`src/rtl/cache_port_arbiter.sv`:
```
// Round-robin two-requester sequencer for the single-line byte cache: one registered
// command per cycle, per-byte valid mask for hit reporting, and a one-cycle line flush.
module cache_port_arbiter #(
  parameter int DATA_W = 8,
  parameter int OFF_W  = 5
) (
  input  logic              clk,
  input  logic              rst,
  input  logic              a_req,
  input  logic              a_we,
  input  logic [OFF_W-1:0]  a_off,
  input  logic [DATA_W-1:0] a_wdata,
  output logic              a_gnt,
  output logic              a_rvalid,
  output logic [DATA_W-1:0] a_rdata,
  output logic              a_hit,
  input  logic              b_req,
  input  logic              b_we,
  input  logic [OFF_W-1:0]  b_off,
  input  logic [DATA_W-1:0] b_wdata,
  output logic              b_gnt,
  output logic              b_rvalid,
  output logic [DATA_W-1:0] b_rdata,
  output logic              b_hit,
  input  logic              flush,
  output logic              flush_busy,
  output logic              cache_wren,
  output logic [DATA_W-1:0] cache_data,
  output logic [OFF_W-1:0]  cache_wroffset,
  output logic [OFF_W-1:0]  cache_rdoffset,
  input  logic [DATA_W-1:0] cache_q
);

  localparam int LINE = 1 << OFF_W;

  typedef enum logic [1:0] {IDLE, ISSUE, FLUSH} state_t;

  state_t              state, state_nxt;
  logic                last_b;
  logic                pick_a, pick_b, issue;
  logic                sel_we;
  logic [OFF_W-1:0]    sel_off;
  logic [DATA_W-1:0]   sel_wdata;
  logic                cmd_rd_p0;
  logic [LINE-1:0]     valid_mask;

  // Decide, from the requests present at this edge, what the next cycle issues.
  always_comb begin
    state_nxt = IDLE;
    pick_a    = a_req & (~b_req | last_b);
    pick_b    = b_req & ~pick_a;
    sel_we    = pick_a ? a_we    : b_we;
    sel_off   = pick_a ? a_off   : b_off;
    sel_wdata = pick_a ? a_wdata : b_wdata;
    case (state)
      FLUSH:   state_nxt = IDLE;
      default: begin
        if (flush)               state_nxt = FLUSH;
        else if (a_req || b_req) state_nxt = ISSUE;
        else                     state_nxt = IDLE;
      end
    endcase
    issue = (state_nxt == ISSUE);
  end

  assign flush_busy = (state == FLUSH);

  // p0: command cycle registers; p1: read return captured at the end of the command cycle.
  always_ff @(posedge clk) begin
    if (rst) begin
      state          <= IDLE;
      last_b         <= 1'b1;
      a_gnt          <= 1'b0;
      b_gnt          <= 1'b0;
      cache_wren     <= 1'b0;
      cmd_rd_p0      <= 1'b0;
      cache_data     <= '0;
      cache_wroffset <= '0;
      cache_rdoffset <= '0;
      valid_mask     <= '0;
      a_rvalid       <= 1'b0;
      b_rvalid       <= 1'b0;
      a_rdata        <= '0;
      b_rdata        <= '0;
      a_hit          <= 1'b0;
      b_hit          <= 1'b0;
    end else begin
      state      <= state_nxt;
      a_gnt      <= issue & pick_a;
      b_gnt      <= issue & pick_b;
      cache_wren <= issue & sel_we;
      cmd_rd_p0  <= issue & ~sel_we;
      if (issue) begin
        last_b <= pick_b;
        if (sel_we) begin
          cache_data     <= sel_wdata;
          cache_wroffset <= sel_off;
        end else begin
          cache_rdoffset <= sel_off;
        end
      end

      if (state == FLUSH)  valid_mask <= '0;
      else if (cache_wren) valid_mask[cache_wroffset] <= 1'b1;

      a_rvalid <= a_gnt & cmd_rd_p0;
      b_rvalid <= b_gnt & cmd_rd_p0;
      if (a_gnt && cmd_rd_p0) begin
        a_rdata <= cache_q;
        a_hit   <= valid_mask[cache_rdoffset];
      end
      if (b_gnt && cmd_rd_p0) begin
        b_rdata <= cache_q;
        b_hit   <= valid_mask[cache_rdoffset];
      end
    end
  end

endmodule

```
`config.mk`:
```
export PLATFORM = ihp-sg13g2
export DESIGN_NAME = cache_port_arbiter
export DESIGN_NICKNAME = d
export VERILOG_FILES = /design/src/rtl/cache_port_arbiter.sv
export SDC_FILE = /design/constraint.sdc
export NUM_CORES = 1
export LEC_CHECK = 0
export BUFFER_PORTS_ARGS = -buffer_cell sg13g2_buf_2
export CAP_MARGIN = 20
export CORE_ASPECT_RATIO = 0.5
export CORE_MARGIN = 20
export CORE_UTILIZATION = 44
export CTS_CLUSTER_SIZE = 6
export DETAILED_ROUTE_END_ITERATION = 8
export GPL_ROUTABILITY_DRIVEN = 0
export PLACE_DENSITY = 0.71
export SYNTH_ARGS = -nofsm -noshare
export SYNTH_HDL_FRONTEND = slang
export SYNTH_SLANG_ARGS = --single-unit
```
`constraint.sdc`:
```
create_clock -name clk -period 3.8 [get_ports clk]
set_clock_uncertainty 0.2 [all_clocks]
set_input_delay 0.76 -clock clk [delete_from_list [all_inputs] [get_ports clk]]
set_output_delay 0.76 -clock clk [all_outputs]
set_load 0.01 [all_outputs]
```
==> results of run 1 <==
==> registers in the layout (all words and copies together), names as in the netlist <==
name	count
cache_data	8
a_gnt	1
cmd_rd_p0	1
b_rvalid	1
a_hit	1
a_rdata	8
cache_rdoffset	5
b_rdata	8
cache_wroffset	5
last_b	1
valid_mask	32
state	2
cache_wren	1
b_hit	1
b_gnt	1
a_rvalid	1
==> stage by stage <==
stage | worst slack (ps) | total power, mW | utilization | std cells
floorplan | 2048 | 1.213 | - | 452
global placement | 1357 | 1.249 | 0.5491 | 536
detailed placement | 1215 | 1.251 | 0.5491 | 536
CTS | 1518 | 2.149 | 0.6019 | 556
global route | 1368 | 2.196 | 0.6019 | 556
finish | 1537 | 2.134 | 0.6019 | 556
==> where the power goes <==
| part | switching (mW) | internal, mW |
|---|---|---|
| sequential | 0.00939 | 1.12 |
| clock | 0.261 | 0.631 |
| combinational | 0.0649 | 0.0524 |
==> worst max-delay path, delay by kind of cell <==
family	cells	cell delay, ps
AOI/OAI and AO/OA	3	650
and+or+nand+nor	2	250
buffers and inverters	3	560
==> how the worst max path moves through the flow <==
stage / cells after the start / start / endpoint
3_3_place_gp: 8 / b_req / cache_data[2]$_SDFFE_PP0P_
6_report: 8 / b_req / cache_data[2]$_SDFFE_PP0P_
4_1_cts: 8 / b_req / cache_data[2]$_SDFFE_PP0P_
5_1_grt: 8 / b_req / cache_data[0]$_SDFFE_PP0P_
2_1_floorplan: 7 / b_req / cache_data[1]$_SDFFE_PP0P_
3_5_place_dp: 8 / b_req / cache_data[2]$_SDFFE_PP0P_
==> cells in the mapped netlist, drive strengths merged <==
library cell and count:
dfrbpq 77, a21oi 62, nand2 52, nor2 49
mux2 29, nor3 21, buf 19, nand2b 16
inv 11, nor2b 10, o21ai 8, and2 5
nor4 5, nand3 4, and3 3, or2 2
a221oi 1, and4 1, tiehi 1
==> area by class of cell <==
class                      count  share of cell area
clock buffer                  17             0.08592
clock inverter                 3            0.001872
inverter                      11            0.006865
multi-input combinational    268              0.3060
sequential                    77              0.4325
tie                           77             0.06407
timing repair buffer         103              0.1028
==> cell families after synthesis <==
logic type / after synthesis
compound gates: 71
buf+inv: 30
flops: 77
mux: 29
other cells: 1
simple gates: 168
==> per-layer routing <==
metal   vias to the layer above  GRT usage
Metal2                     1275     0.1735
Metal3                       46     0.1042
Metal1                     1605          -
Metal4                        0          0
Metal5                        -          0
==> metrics.md, run 1 <==
| Metric | Value |
|---|---|
| Commonest cells after routing, fill and taps aside | buf_2 (82), dfrbpq_1 (77), tiehi (77) |
| Worst R2R Path Depth | 7 |
| Share of post-route cells with drive strength above 1 | 0.2266 |
| Core box area | 14490 um2 |
| # diodes | 0 |
| Register area | 3772 um2 |
| Number of well taps | 0 |
| Top routing layer in use | Metal4 |
| Maximum capacitance violations | 0 |
| Finish-stage setup viols | 0 |
| Detail Placement HPWL | 10620 um |
| Worst-margin pin slew | 621.2 ps |
| Metal3 wire len | 5551 um |
| DRT Wirelength | 13390 um |
| Die X | 214.8 um |
| Top Ports | 83 |
| Area of the multi-input gates | 2669 um2 |
| Crit start category | primary input |
| Clock Path Buffers | 2 |
| Mapped Area | 6721 um2 |
| Combinational family with the most area after synthesis | simple AND/OR/NAND/NOR gates |
| Post-CTS Hold Buffers | 0 |
| Row count | 22 |
| WP data arrival | 2230 ps |
| Vias in the first global route | 3071 |
| Pwr/cell area | 244.7 nW/um2 |
| Failing checks | fanout limit |
| Post-synthesis xor/xnor area fraction | 0 |
| Clk pin slew, worst setup/hold paths | 30 ps |
| Worst VDD drop | 0.002550 V |
| PortBufs | 82 |
| Final Hold Fails | 0 |
| Period utilization | 0.5955 |
| Die area | 27360 um2 |
| Area leader, netlist | dfrbpq_1 |
| Largest net degree at the start of global routing | 17 |
| Multiplexer area fraction after synthesis | 0.07829 |
| Setup slack, reg-to-reg | 1870 ps |
| Avg Vias per Cell | 5.263 |
| Final Cell Area | 8722 um2 |
| Post-synthesis simple-gate area fraction | 0.2133 |
| # nets final | 596 |
| Cells after Synth | 376 |
| Normalized max-slew margin | 0.7523 |
| Hold_ws | 78.83 ps |
| Setup Total Neg Slack | 0 ps |
| Vias | 2926 |
| Clk sink count | 77 |
| TritonCTS clock tree | built |
| Setup Fix Bufs, Post-CTS | 0 |
| Critical path capture point type | flip-flop |
| Area growth syn-to-layout | 29.78% |
| DR WL Metal4 | 230 um |
| Effective utilization at floorplan | 0.4638 |
| RSZ-0062 raised after global routing | false |
| Filler instances | 775 |
| Metal2 wire length | 7605 um |
| Leakage | 408.1 nW |
| Placed cell area | 7956 um2 |
| Worst path max stage delay | 490 ps |
| Total iterations of the first detailed-routing run | 4 |
| Most common cell on crit path | buf_1 |
| Post-layout min period | 2263 ps |
| Synth warn | 1 |
| Synthesis-stage register bit count | 77 |
| Compound-Gate Fraction of Synth Area | 0.1056 |
| Wire per inst | 24.08 um |
| Post-route ant nets | 0 |
| DRC | 0 |
| Commonest non-fill, non-tap cell in the layout | buf_2 |
| CTS Root Cell | buf_8 |
| Peak Freq | 441.9 MHz |
| Hold Path Origin | valid_mask[26]$_SDFFE_PP0P_ |
| Reg-to-reg startpoint | last_b$_SDFFE_PP1P_ |
| Die Span Y | 127.4 um |
| Required @ worst endpoint | 3760 ps |
| Critical Path Fanout Max | 8 |
| Largest cells by area after synthesis | dfrbpq_1 (56%), mux2_1 (7.8%), a21oi_1 (6.9%), nor2_1 (5.3%), nand2_1 (4.1%) |
| Worst R2R End | cache_data[2]$_SDFFE_PP0P_ |
| All-Layer GR Usage | 0.06731 |
| Global-route wire length before repair | 20610 um |
| Initial antenna violation count | 0 |
| Yosys cell types | 26 |
| WHS Endpoint | valid_mask[26]$_SDFFE_PP0P_ |
| H-tree Lvls | 4 |
| Status | finished, violations left |
| Slowest stage cell, crit path | a221oi_1 |
| Post-CTS Resized | 0 |
| Hold path depth | 2 |
| Register area share after synthesis | 0.5613 |
| Worst skew pair latency | 290 ps |
| Grt total ovfl | 0 |
| Worst hold path class | flip-flop to flip-flop |
| Total CTS buffers | 17 |
| Max-fanout violation count | 1 |
| Crit path cell chain | buf_2, nor2b_1, o21ai_1, a221oi_1, buf_1, buf_1, nand2b_1, a21oi_2 |
| Final count of pins violating max slew | 0 |
| 1st-iter DRT viols | 88 |
| Avg Inst Size Synth | 17.87 um2 |
| Synth top area share | 0.5613 |
| Setup Crit Path Kind | primary input to flip-flop |
Power figures use the tool's default switching activity.
==> run 2: changes to the inputs <==
--- a/config.mk
+++ b/config.mk
@@ -5,6 +5,7 @@
 export SDC_FILE = /design/constraint.sdc
 export NUM_CORES = 1
 export LEC_CHECK = 0
+export ABC_AREA = 1
 export BUFFER_PORTS_ARGS = -buffer_cell sg13g2_buf_2
 export CAP_MARGIN = 20
 export CORE_ASPECT_RATIO = 0.5
@@ -13,7 +14,7 @@
 export CTS_CLUSTER_SIZE = 6
 export DETAILED_ROUTE_END_ITERATION = 8
 export GPL_ROUTABILITY_DRIVEN = 0
-export PLACE_DENSITY = 0.71
+export PLACE_DENSITY = 0.74
 export SYNTH_ARGS = -nofsm -noshare
 export SYNTH_HDL_FRONTEND = slang
 export SYNTH_SLANG_ARGS = --single-unit
==> constraint.sdc (replaced) <==
create_clock -name clk -period 2.05 [get_ports clk]
set_clock_uncertainty 0.2 [all_clocks]
set_input_delay 0.41 -clock clk [delete_from_list [all_inputs] [get_ports clk]]
set_output_delay 0.41 -clock clk [all_outputs]
set_load 0.01 [all_outputs]
==> run 2 against run 1 <==
The run still ends with fanout limit unresolved; largest cell class unchanged; hold slack got worse by 31 ps; setup slack got worse by 1000 ps; first-iteration DRC count rose by 130%; power rose by 86%; wire length fell by 2.5%.
==> metrics.md, run 2 <==
| Metric | Value |
|---|---|
| Crit path launch | cache_rdoffset[2]$_SDFFE_PP0P_ (was b_req) |
| Worst hold path class | primary input to flip-flop (was flip-flop to flip-flop) |
| Area leader, netlist | dfrbpq_1 (unchanged) |
| Synthesis-stage register bit count | 77 (unchanged) |
| Placed Cells incl. Taps | 573 (was 536) |
| Failing checks | fanout limit (unchanged) |
| 1st-iter DRT viols | 206 (was 88) |
| Avg Inst Size Synth | 16.02 um2 (was 17.87 um2) |
| Setup slack, reg-to-reg | 540 ps (was 1870 ps) |
| Worst R2R Path Depth | 10 (was 7) |
| Commonest cells after routing, fill and taps aside | buf_2 (82), a21oi_1 (77), dfrbpq_1 (77), tiehi (77), nand2_1 (65) (was buf_2 (82), dfrbpq_1 (77), tiehi (77)) |
| WP data arrival | 1490 ps (was 2230 ps) |
| Total iterations of the first detailed-routing run | 4 (unchanged) |
| WP depth | 10 (was 8) |
| Psw | 633.4 uW (was 334.8 uW) |
| Metal3 usage | 0.1069 (was 0.1042) |
| Share of post-route cells with drive strength above 1 | 0.1720 (was 0.2266) |
| Peak Freq | 661.6 MHz |
| Net Sw Frac | 0.1598 (was 0.1569) |
| # nets final | 633 (was 596) |
| Grt total ovfl | 0 (unchanged) |
| Required @ worst endpoint | 2030 ps (was 3760 ps) |
| Clk pin slew, worst setup/hold paths | 30 ps (about the same) |
| Crit path to | b_hit$_SDFFE_PP0P_ (was cache_data[2]$_SDFFE_PP0P_) |
| Setup Total Neg Slack | 0 ps (unchanged) |
| Worst skew pair latency | 300 ps (was 290 ps) |
| Yosys cell types | 19 (was 26) |
| Effective utilization at floorplan | 0.4553 (was 0.4638) |
| Crit path cell chain | buf_1, buf_1, nand2_1, o21ai_1, nand2_1, nand3_1, nand3_1, nand3_1, nand2_1, a21oi_1 (was buf_2, nor2b_1, o21ai_1, a221oi_1, buf_1, buf_1, nand2b_1, a21oi_2) |
| Normalized max-slew margin | 0.7653 (was 0.7523) |
| Total CTS buffers | 17 (unchanged) |
| Die Span Y | 125.9 um (was 127.4 um) |
| TritonCTS clock tree | built (unchanged) |
| Clk sink count | 77 (unchanged) |
| Filler instances | 753 (was 775) |
| Routing usage on Metal4 | 0.001195 (was 0) |
| Largest net degree at the start of global routing | 17 (unchanged) |
| Setup Crit Path Kind | flip-flop to flip-flop (was primary input to flip-flop) |
| Mapped Area | 6488 um2 (was 6721 um2) |
| Post-Layout Cell Count | 593 (was 556) |
| Core box area | 14250 um2 (was 14490 um2) |
| Biggest register | valid_mask (unchanged) |
| Post-CTS Hold Buffers | 0 (unchanged) |
| Combinational Power Share | 0.054 (was 0.055) |
| Synth top cells by count | a21oi_1 (77), dfrbpq_1 (77), nand2_1 (65) (was dfrbpq_1 (77), a21oi_1 (51), nor2_1 (49)) |
| Buffers plus inverters on the worst setup path | 2 (was 3) |
| Placed cell area | 7804 um2 (was 7956 um2) |
| Initial antenna violation count | 0 (unchanged) |
| DRC | 0 (unchanged) |
| # diodes | 0 (unchanged) |
| All-Layer GR Usage | 0.06976 (was 0.06731) |
| Worst-margin pin slew | 588.6 ps (was 621.2 ps) |
| Die area | 26650 um2 (was 27360 um2) |
| Metal2 Usage GRT | 0.1805 (was 0.1735) |
| Worst path max stage delay | 290 ps (was 490 ps) |
| PortBufs | 82 (unchanged) |
| DRT Wirelength | 13060 um (was 13390 um) |
| Wire per inst | 22.02 um (was 24.08 um) |
| H-tree Lvls | 4 (unchanged) |
| Synth warn | 1 (unchanged) |
| Detail Placement HPWL | 10210 um (was 10620 um) |
| Final Hold Fails | 0 (unchanged) |
| Largest delay share family, worst path | simple AND/OR/NAND/NOR gates (was compound AO/OA/AOI/OAI gates) |
| Max FFs per register | 32 (unchanged) |
| Clock share of power | 0.416 (was 0.418) |
| Number of well taps | 0 (unchanged) |
| Area growth syn-to-layout | 32.07% (was 29.78%) |
| Vias in the first global route | 3320 (was 3071) |
| Reg-to-reg startpoint | cache_rdoffset[2]$_SDFFE_PP0P_ (was last_b$_SDFFE_PP1P_) |
| Critical path capture point type | flip-flop (unchanged) |
| Main synth FF type | dfrbpq_1 (unchanged) |
| Row count | 22 (unchanged) |
| Synth top area share | 0.5814 (was 0.5613) |
| Final count of pins violating max slew | 0 (unchanged) |
| CTS Root Cell | buf_8 (unchanged) |
| Worst R2R End | b_hit$_SDFFE_PP0P_ (was cache_data[2]$_SDFFE_PP0P_) |
| Register area | 3772 um2 (unchanged) |
| RSZ-0062 raised after global routing | false (unchanged) |
| Max-fanout violation count | 1 (unchanged) |
| Pre-CTS setup slack | 344.5 ps (was 1215 ps) |
| Cells after Synth | 405 (was 376) |
| Global-route wire length before repair | 20990 um (was 20610 um) |
| Die X | 211.7 um (was 214.8 um) |
| Finish-stage setup viols | 0 (unchanged) |
| Area of the multi-input gates | 2239 um2 (was 2669 um2) |
| Pint | 3.331 mW (was 1.799 mW) |
| Largest cells by area after synthesis | dfrbpq_1 (58%), a21oi_1 (11%), nand2_1 (7.3%), o21ai_1 (5.9%), inv_1 (3.9%) (was dfrbpq_1 (56%), mux2_1 (7.8%), a21oi_1 (6.9%), nor2_1 (5.3%), nand2_1 (4.1%)) |
| Fin worst setup slack | 538.4 ps (was 1537 ps) |
| GRT busiest layer | Metal2 (unchanged) |
| Pwr/cell area | 462.7 nW/um2 (was 244.7 nW/um2) |
| Avg Vias per Cell | 5.315 (was 5.263) |
| Period utilization | 0.7373 |
| Register area share after synthesis | 0.5814 (was 0.5613) |
| Commonest non-fill, non-tap cell in the layout | buf_2 (unchanged) |
| Post-CTS Resized | 0 (unchanged) |
| Slowest stage cell, crit path | dfrbpq_1 (was a221oi_1) |
| Post-route ant nets | 0 (unchanged) |
| Crit start category | flip-flop (was primary input) |
| Final Cell Area | 8569 um2 (was 8722 um2) |
| Critical Path Fanout Max | 8 (unchanged) |
| Worst VDD drop | 0.009396 V (was 0.002550 V) |
| Status | finished, violations left (unchanged) |
| Clock Path Buffers | 2 (unchanged) |
| Top Ports | 83 (unchanged) |
| Reg power frac | 0.530 (was 0.527) |
| Setup Fix Bufs, Post-CTS | 0 (unchanged) |
| Leakage | 406.5 nW (was 408.1 nW) |
| Maximum capacitance violations | 0 (unchanged) |
| Hold_ws | 47.39 ps (was 78.83 ps) |
| Post-layout min period | 1512 ps |
| Vias | 3152 (was 2926) |
-- run 2: kinds of logic after synthesis --
group,Yosys count,synth area share
DFF,77,0.5814
buffers and inverters,69,0.07243
and+or+nand+nor,134,0.1647
AOI/OAI and AO/OA,119,0.1664
other,1,0.001119
muxes,5,0.01398
-- run 2: worst min path at each step --
stage	start	end	depth (start not counted)
3_5_place_dp	cmd_rd_p0$_SDFF_PP0_	a_rvalid$_SDFF_PP0_	2
4_1_cts	flush	a_gnt$_SDFF_PP0_	2
2_1_floorplan	cmd_rd_p0$_SDFF_PP0_	b_rvalid$_SDFF_PP0_	2
6_report	flush	a_gnt$_SDFF_PP0_	2
3_3_place_gp	valid_mask[12]$_SDFFE_PP0P_	valid_mask[12]$_SDFFE_PP0P_	2
5_1_grt	flush	a_gnt$_SDFF_PP0_	2
-- run 2: area by class of cell --
cell class	instances	area share
tie cells	77	0.06521
multi-input cells	258	0.2613
inverters	48	0.03091
clock inverters	3	0.001906
flip-flops and latches	77	0.4402
repair buffers	113	0.1131
clock buffers	17	0.08744
-- run 2: metrics by stage --
stage / power [mW] / utilization
global placement: 2.324 / 0.5476
global route: 4.086 / 0.6014
finish: 3.965 / 0.6014
CTS: 3.985 / 0.6014
detailed placement: 2.328 / 0.5476
floorplan: 2.244 / -
-- run 2: routing by layer --
layer | wire, um | up-vias | share of wire
Metal5 | 0 | - | 0
Metal4 | 424 | 0 | 0.032
Metal3 | 5422 | 64 | 0.42
Metal2 | 7211 | 1396 | 0.55
Metal1 | - | 1692 | -
-- run 2: power groups by stage --
stage	Sequential [mW]	Combinational, mW	Clock [mW]
5_1_grt	2.10	0.242	1.74
6_report	2.10	0.213	1.65
3_5_place_dp	2.12	0.211	0
4_1_cts	2.10	0.212	1.67
2_1_floorplan	2.12	0.128	0
3_3_place_gp	2.12	0.208	0
==> run 3: changes to the inputs <==
--- a/config.mk
+++ b/config.mk
@@ -5,7 +5,7 @@
 export SDC_FILE = /design/constraint.sdc
 export NUM_CORES = 1
 export LEC_CHECK = 0
-export ABC_AREA = 1
+export ABC_AREA = 0
 export BUFFER_PORTS_ARGS = -buffer_cell sg13g2_buf_2
 export CAP_MARGIN = 20
 export CORE_ASPECT_RATIO = 0.5
==> constraint.sdc (replaced) <==
create_clock -name clk -period 1.2 [get_ports clk]
set_clock_uncertainty 0.2 [all_clocks]
set_input_delay 0.24 -clock clk [delete_from_list [all_inputs] [get_ports clk]]
set_output_delay 0.24 -clock clk [all_outputs]
set_load 0.01 [all_outputs]
==> run 3 against run 2 <==
The flow finishes with violations (fanout limit, setup timing); flip-flop and latch count unchanged; combinational power rose to 2.7 times the previous value; register-to-register slack worse by 660 ps; via count up 3.2%; final area up 17%; die area up 2.7%; clock power up 81%; non-clock buffer count up 52; maximum frequency up 14%; global-route usage up 0.16 points; sequential share of layout area down 6.2 points; critical path type unchanged; largest power group unchanged.
==> metrics.md, run 3 (synthesized netlist as in run 1, its figures left out) <==
| Metric | Value |
|---|---|
| Total CTS buffers | 17 (unchanged) |
| 1st-iter DRT viols | 208 (was 206) |
| Area growth syn-to-layout | 48.70% (was 32.07%) |
| Clk pin slew, worst setup/hold paths | 30 ps (about the same) |
| Leakage | 365.9 nW (was 406.5 nW) |
| Critical path capture point type | flip-flop (unchanged) |
| Final Total Pwr | 7.124 mW (was 3.965 mW) |
| Setup Total Neg Slack | -1400 ps (was 0 ps) |
| Worst-margin pin slew | 288.2 ps (was 588.6 ps) |
| Post-route ant nets | 0 (unchanged) |
| Worst hold path class | primary input to flip-flop (unchanged) |
| Worst VDD drop | 0.009963 V (was 0.009396 V) |
| Total iterations of the first detailed-routing run | 4 (unchanged) |
| Die area | 27360 um2 (was 26650 um2) |
| Worst path max stage delay | 220 ps (was 290 ps) |
| Hold_ws | 36.01 ps (was 47.39 ps) |
| # diodes | 0 (unchanged) |
| Fin worst setup slack | -124.9 ps (was 538.4 ps) |
| Slowest stage cell, crit path | nor4_2 (was dfrbpq_1) |
| Max FFs per register | 32 (unchanged) |
| Post-layout min period | 1325 ps (was 1512 ps) |
| All-Layer GR Usage | 0.07132 (was 0.06976) |
| Crit path cell chain | buf_8, mux2_1, o21ai_1, nor4_1, nor4_2, o21ai_1 (was buf_1, buf_1, nand2_1, o21ai_1, nand2_1, nand3_1, nand3_1, nand3_1, nand2_1, a21oi_1) |
| Clk sink count | 77 (unchanged) |
| H-tree Lvls | 4 (unchanged) |
| Period utilization | 1.104 (was 0.7373) |
| Effective utilization at floorplan | 0.4638 (was 0.4553) |
| Final count of pins violating max slew | 0 (unchanged) |
| Die X | 214.8 um (was 211.7 um) |
| Peak Freq | 754.8 MHz (was 661.6 MHz) |
| Final Hold Fails | 0 (unchanged) |
| Grt total ovfl | 0 (unchanged) |
| Finish-stage setup viols | 17 (was 0) |
| Commonest non-fill, non-tap cell in the layout | buf_2 (unchanged) |
| Filler instances | 652 (was 753) |
| CTS Root Cell | buf_8 (unchanged) |
| DRT Wirelength | 14780 um (was 13060 um) |
| Setup Crit Path Kind | flip-flop to flip-flop (unchanged) |
| Commonest cells after routing, fill and taps aside | buf_2 (91), tiehi (77), dfrbpq_1 (73) (was buf_2 (82), a21oi_1 (77), dfrbpq_1 (77), tiehi (77), nand2_1 (65)) |
| Wire per inst | 23.46 um (was 22.02 um) |
| Failing checks | fanout limit, setup timing (was fanout limit) |
| Detail Placement HPWL | 10460 um (was 10210 um) |
| Normalized max-slew margin | 0.8851 (was 0.7653) |
| Share of post-route cells with drive strength above 1 | 0.3016 (was 0.1720) |
| Die Span Y | 127.4 um (was 125.9 um) |
| Vias in the first global route | 3346 (was 3320) |
| WP data arrival | 1290 ps (was 1490 ps) |
| Vias | 3254 (was 3152) |
| Worst skew pair latency | 290 ps (was 300 ps) |
| Most common cell on crit path | o21ai_1 |
| Row count | 22 (unchanged) |
| Critical Path Fanout Max | 8 (unchanged) |
| # nets final | 658 (was 633) |
| Clock Path Buffers | 2 (unchanged) |
| Avg Vias per Cell | 5.165 (was 5.315) |
| RSZ-0062 raised after global routing | true (was false) |
| Max-fanout violation count | 1 (unchanged) |
| Top Ports | 83 (unchanged) |
| Biggest register | valid_mask (unchanged) |
| Crit start category | flip-flop (unchanged) |
| TritonCTS clock tree | built (unchanged) |
| PortBufs | 82 (unchanged) |
| Pwr/cell area | 712.8 nW/um2 (was 462.7 nW/um2) |
| Number of well taps | 0 (unchanged) |
| Pre-CTS setup slack | -189.9 ps (was 344.5 ps) |
| Core box area | 14490 um2 (was 14250 um2) |
| Status | finished, violations left (unchanged) |
| Required @ worst endpoint | 1170 ps (was 2030 ps) |
| Largest net degree at the start of global routing | 17 (unchanged) |
| Initial antenna violation count | 0 (unchanged) |
| Maximum capacitance violations | 0 (unchanged) |
| DRC | 0 (unchanged) |
| Global-route wire length before repair | 22100 um (was 20990 um) |
==> run 3: cell types whose count changed in the layout (fill, tap and decap cells not counted), moves of 17 or more <==
cell     previous run  this run
o21ai_1            42         8
inv_1              49        14
nand2_1            65        38
nor2_1             19        38
nand3_1            24         4
mux2_1              5        27
a21oi_1            77        50
buf_1              31        51
buf_8               1        18
==> run 3: repair_timing <==
| action | CTS | global route |
|---|---|---|
| hold buffers | 11 | 0 |
| pin swaps | 7 | 9 |
| setup buffers | 9 | 7 |
| setup endpoints to repair | 19 | 52 |
| gates resized for setup | 24 | 38 |
| endpoints found under the hold margin | 18 | 0 |
==> run 3: where the power goes <==
part | internal [mW] | switching (mW)
clock network | 2.11 | 0.866
registers | 3.54 | 0.0281
logic | 0.318 | 0.264
==> run 3: worst paths after layout <==
| path | startpoint | to | slack [ps] | cells after the start |
|---|---|---|---|---|
| worst max-delay path | cache_rdoffset[2]$_SDFFE_PP0P_ | b_hit$_SDFFE_PP0P_ | -120 | 6 |
| worst max register to register | cache_rdoffset[2]$_SDFFE_PP0P_ | b_hit$_SDFFE_PP0P_ | -120 | 6 |
| worst min-delay path | b_wdata[1] | cache_data[1]$_SDFFE_PP0P_ | 40 | 4 |
| worst min register to register | valid_mask[1]$_SDFFE_PP0P_ | valid_mask[1]$_SDFFE_PP0P_ | 80 | 2 |
==> run 3: layer usage <==
| layer | track usage | wire length [um] | up-vias |
|---|---|---|---|
| Metal5 | 0 | 0 | - |
| Metal4 | 0 | 257 | 0 |
| Metal3 | 0.1004 | 5557 | 57 |
| Metal2 | 0.1970 | 8966 | 1450 |
| Metal1 | - | - | 1747 |
==> run 3: worst max-delay path, delay by kind of cell, from the launching register on <==
kind,cells,cell delay [ps]
compound gates,2,220
simple gates,2,290
flops,1,200
buf+inv,1,100
mux,1,180
==> run 3: cell type report <==
type	instances	area, um2	share of cell area
inverter	11	59.88	0.005991
clock buffer	29	836.4	0.08370
timing repair buffer	165	1945	0.1946
tie	77	558.8	0.05592
sequential	77	3779	0.3782
clock inverter	3	16.33	0.001634
multi-input combinational	268	2798	0.2800
==> run 3: stage by stage <==
step,utilization,instance area [um2],cells
3_3_place_gp,0.5786,8384,573
3_5_place_dp,0.5786,8384,573
5_1_grt,0.6897,9994,630
4_1_cts,0.6658,9647,623
2_1_floorplan,-,7274,452
6_report,0.6897,9994,630
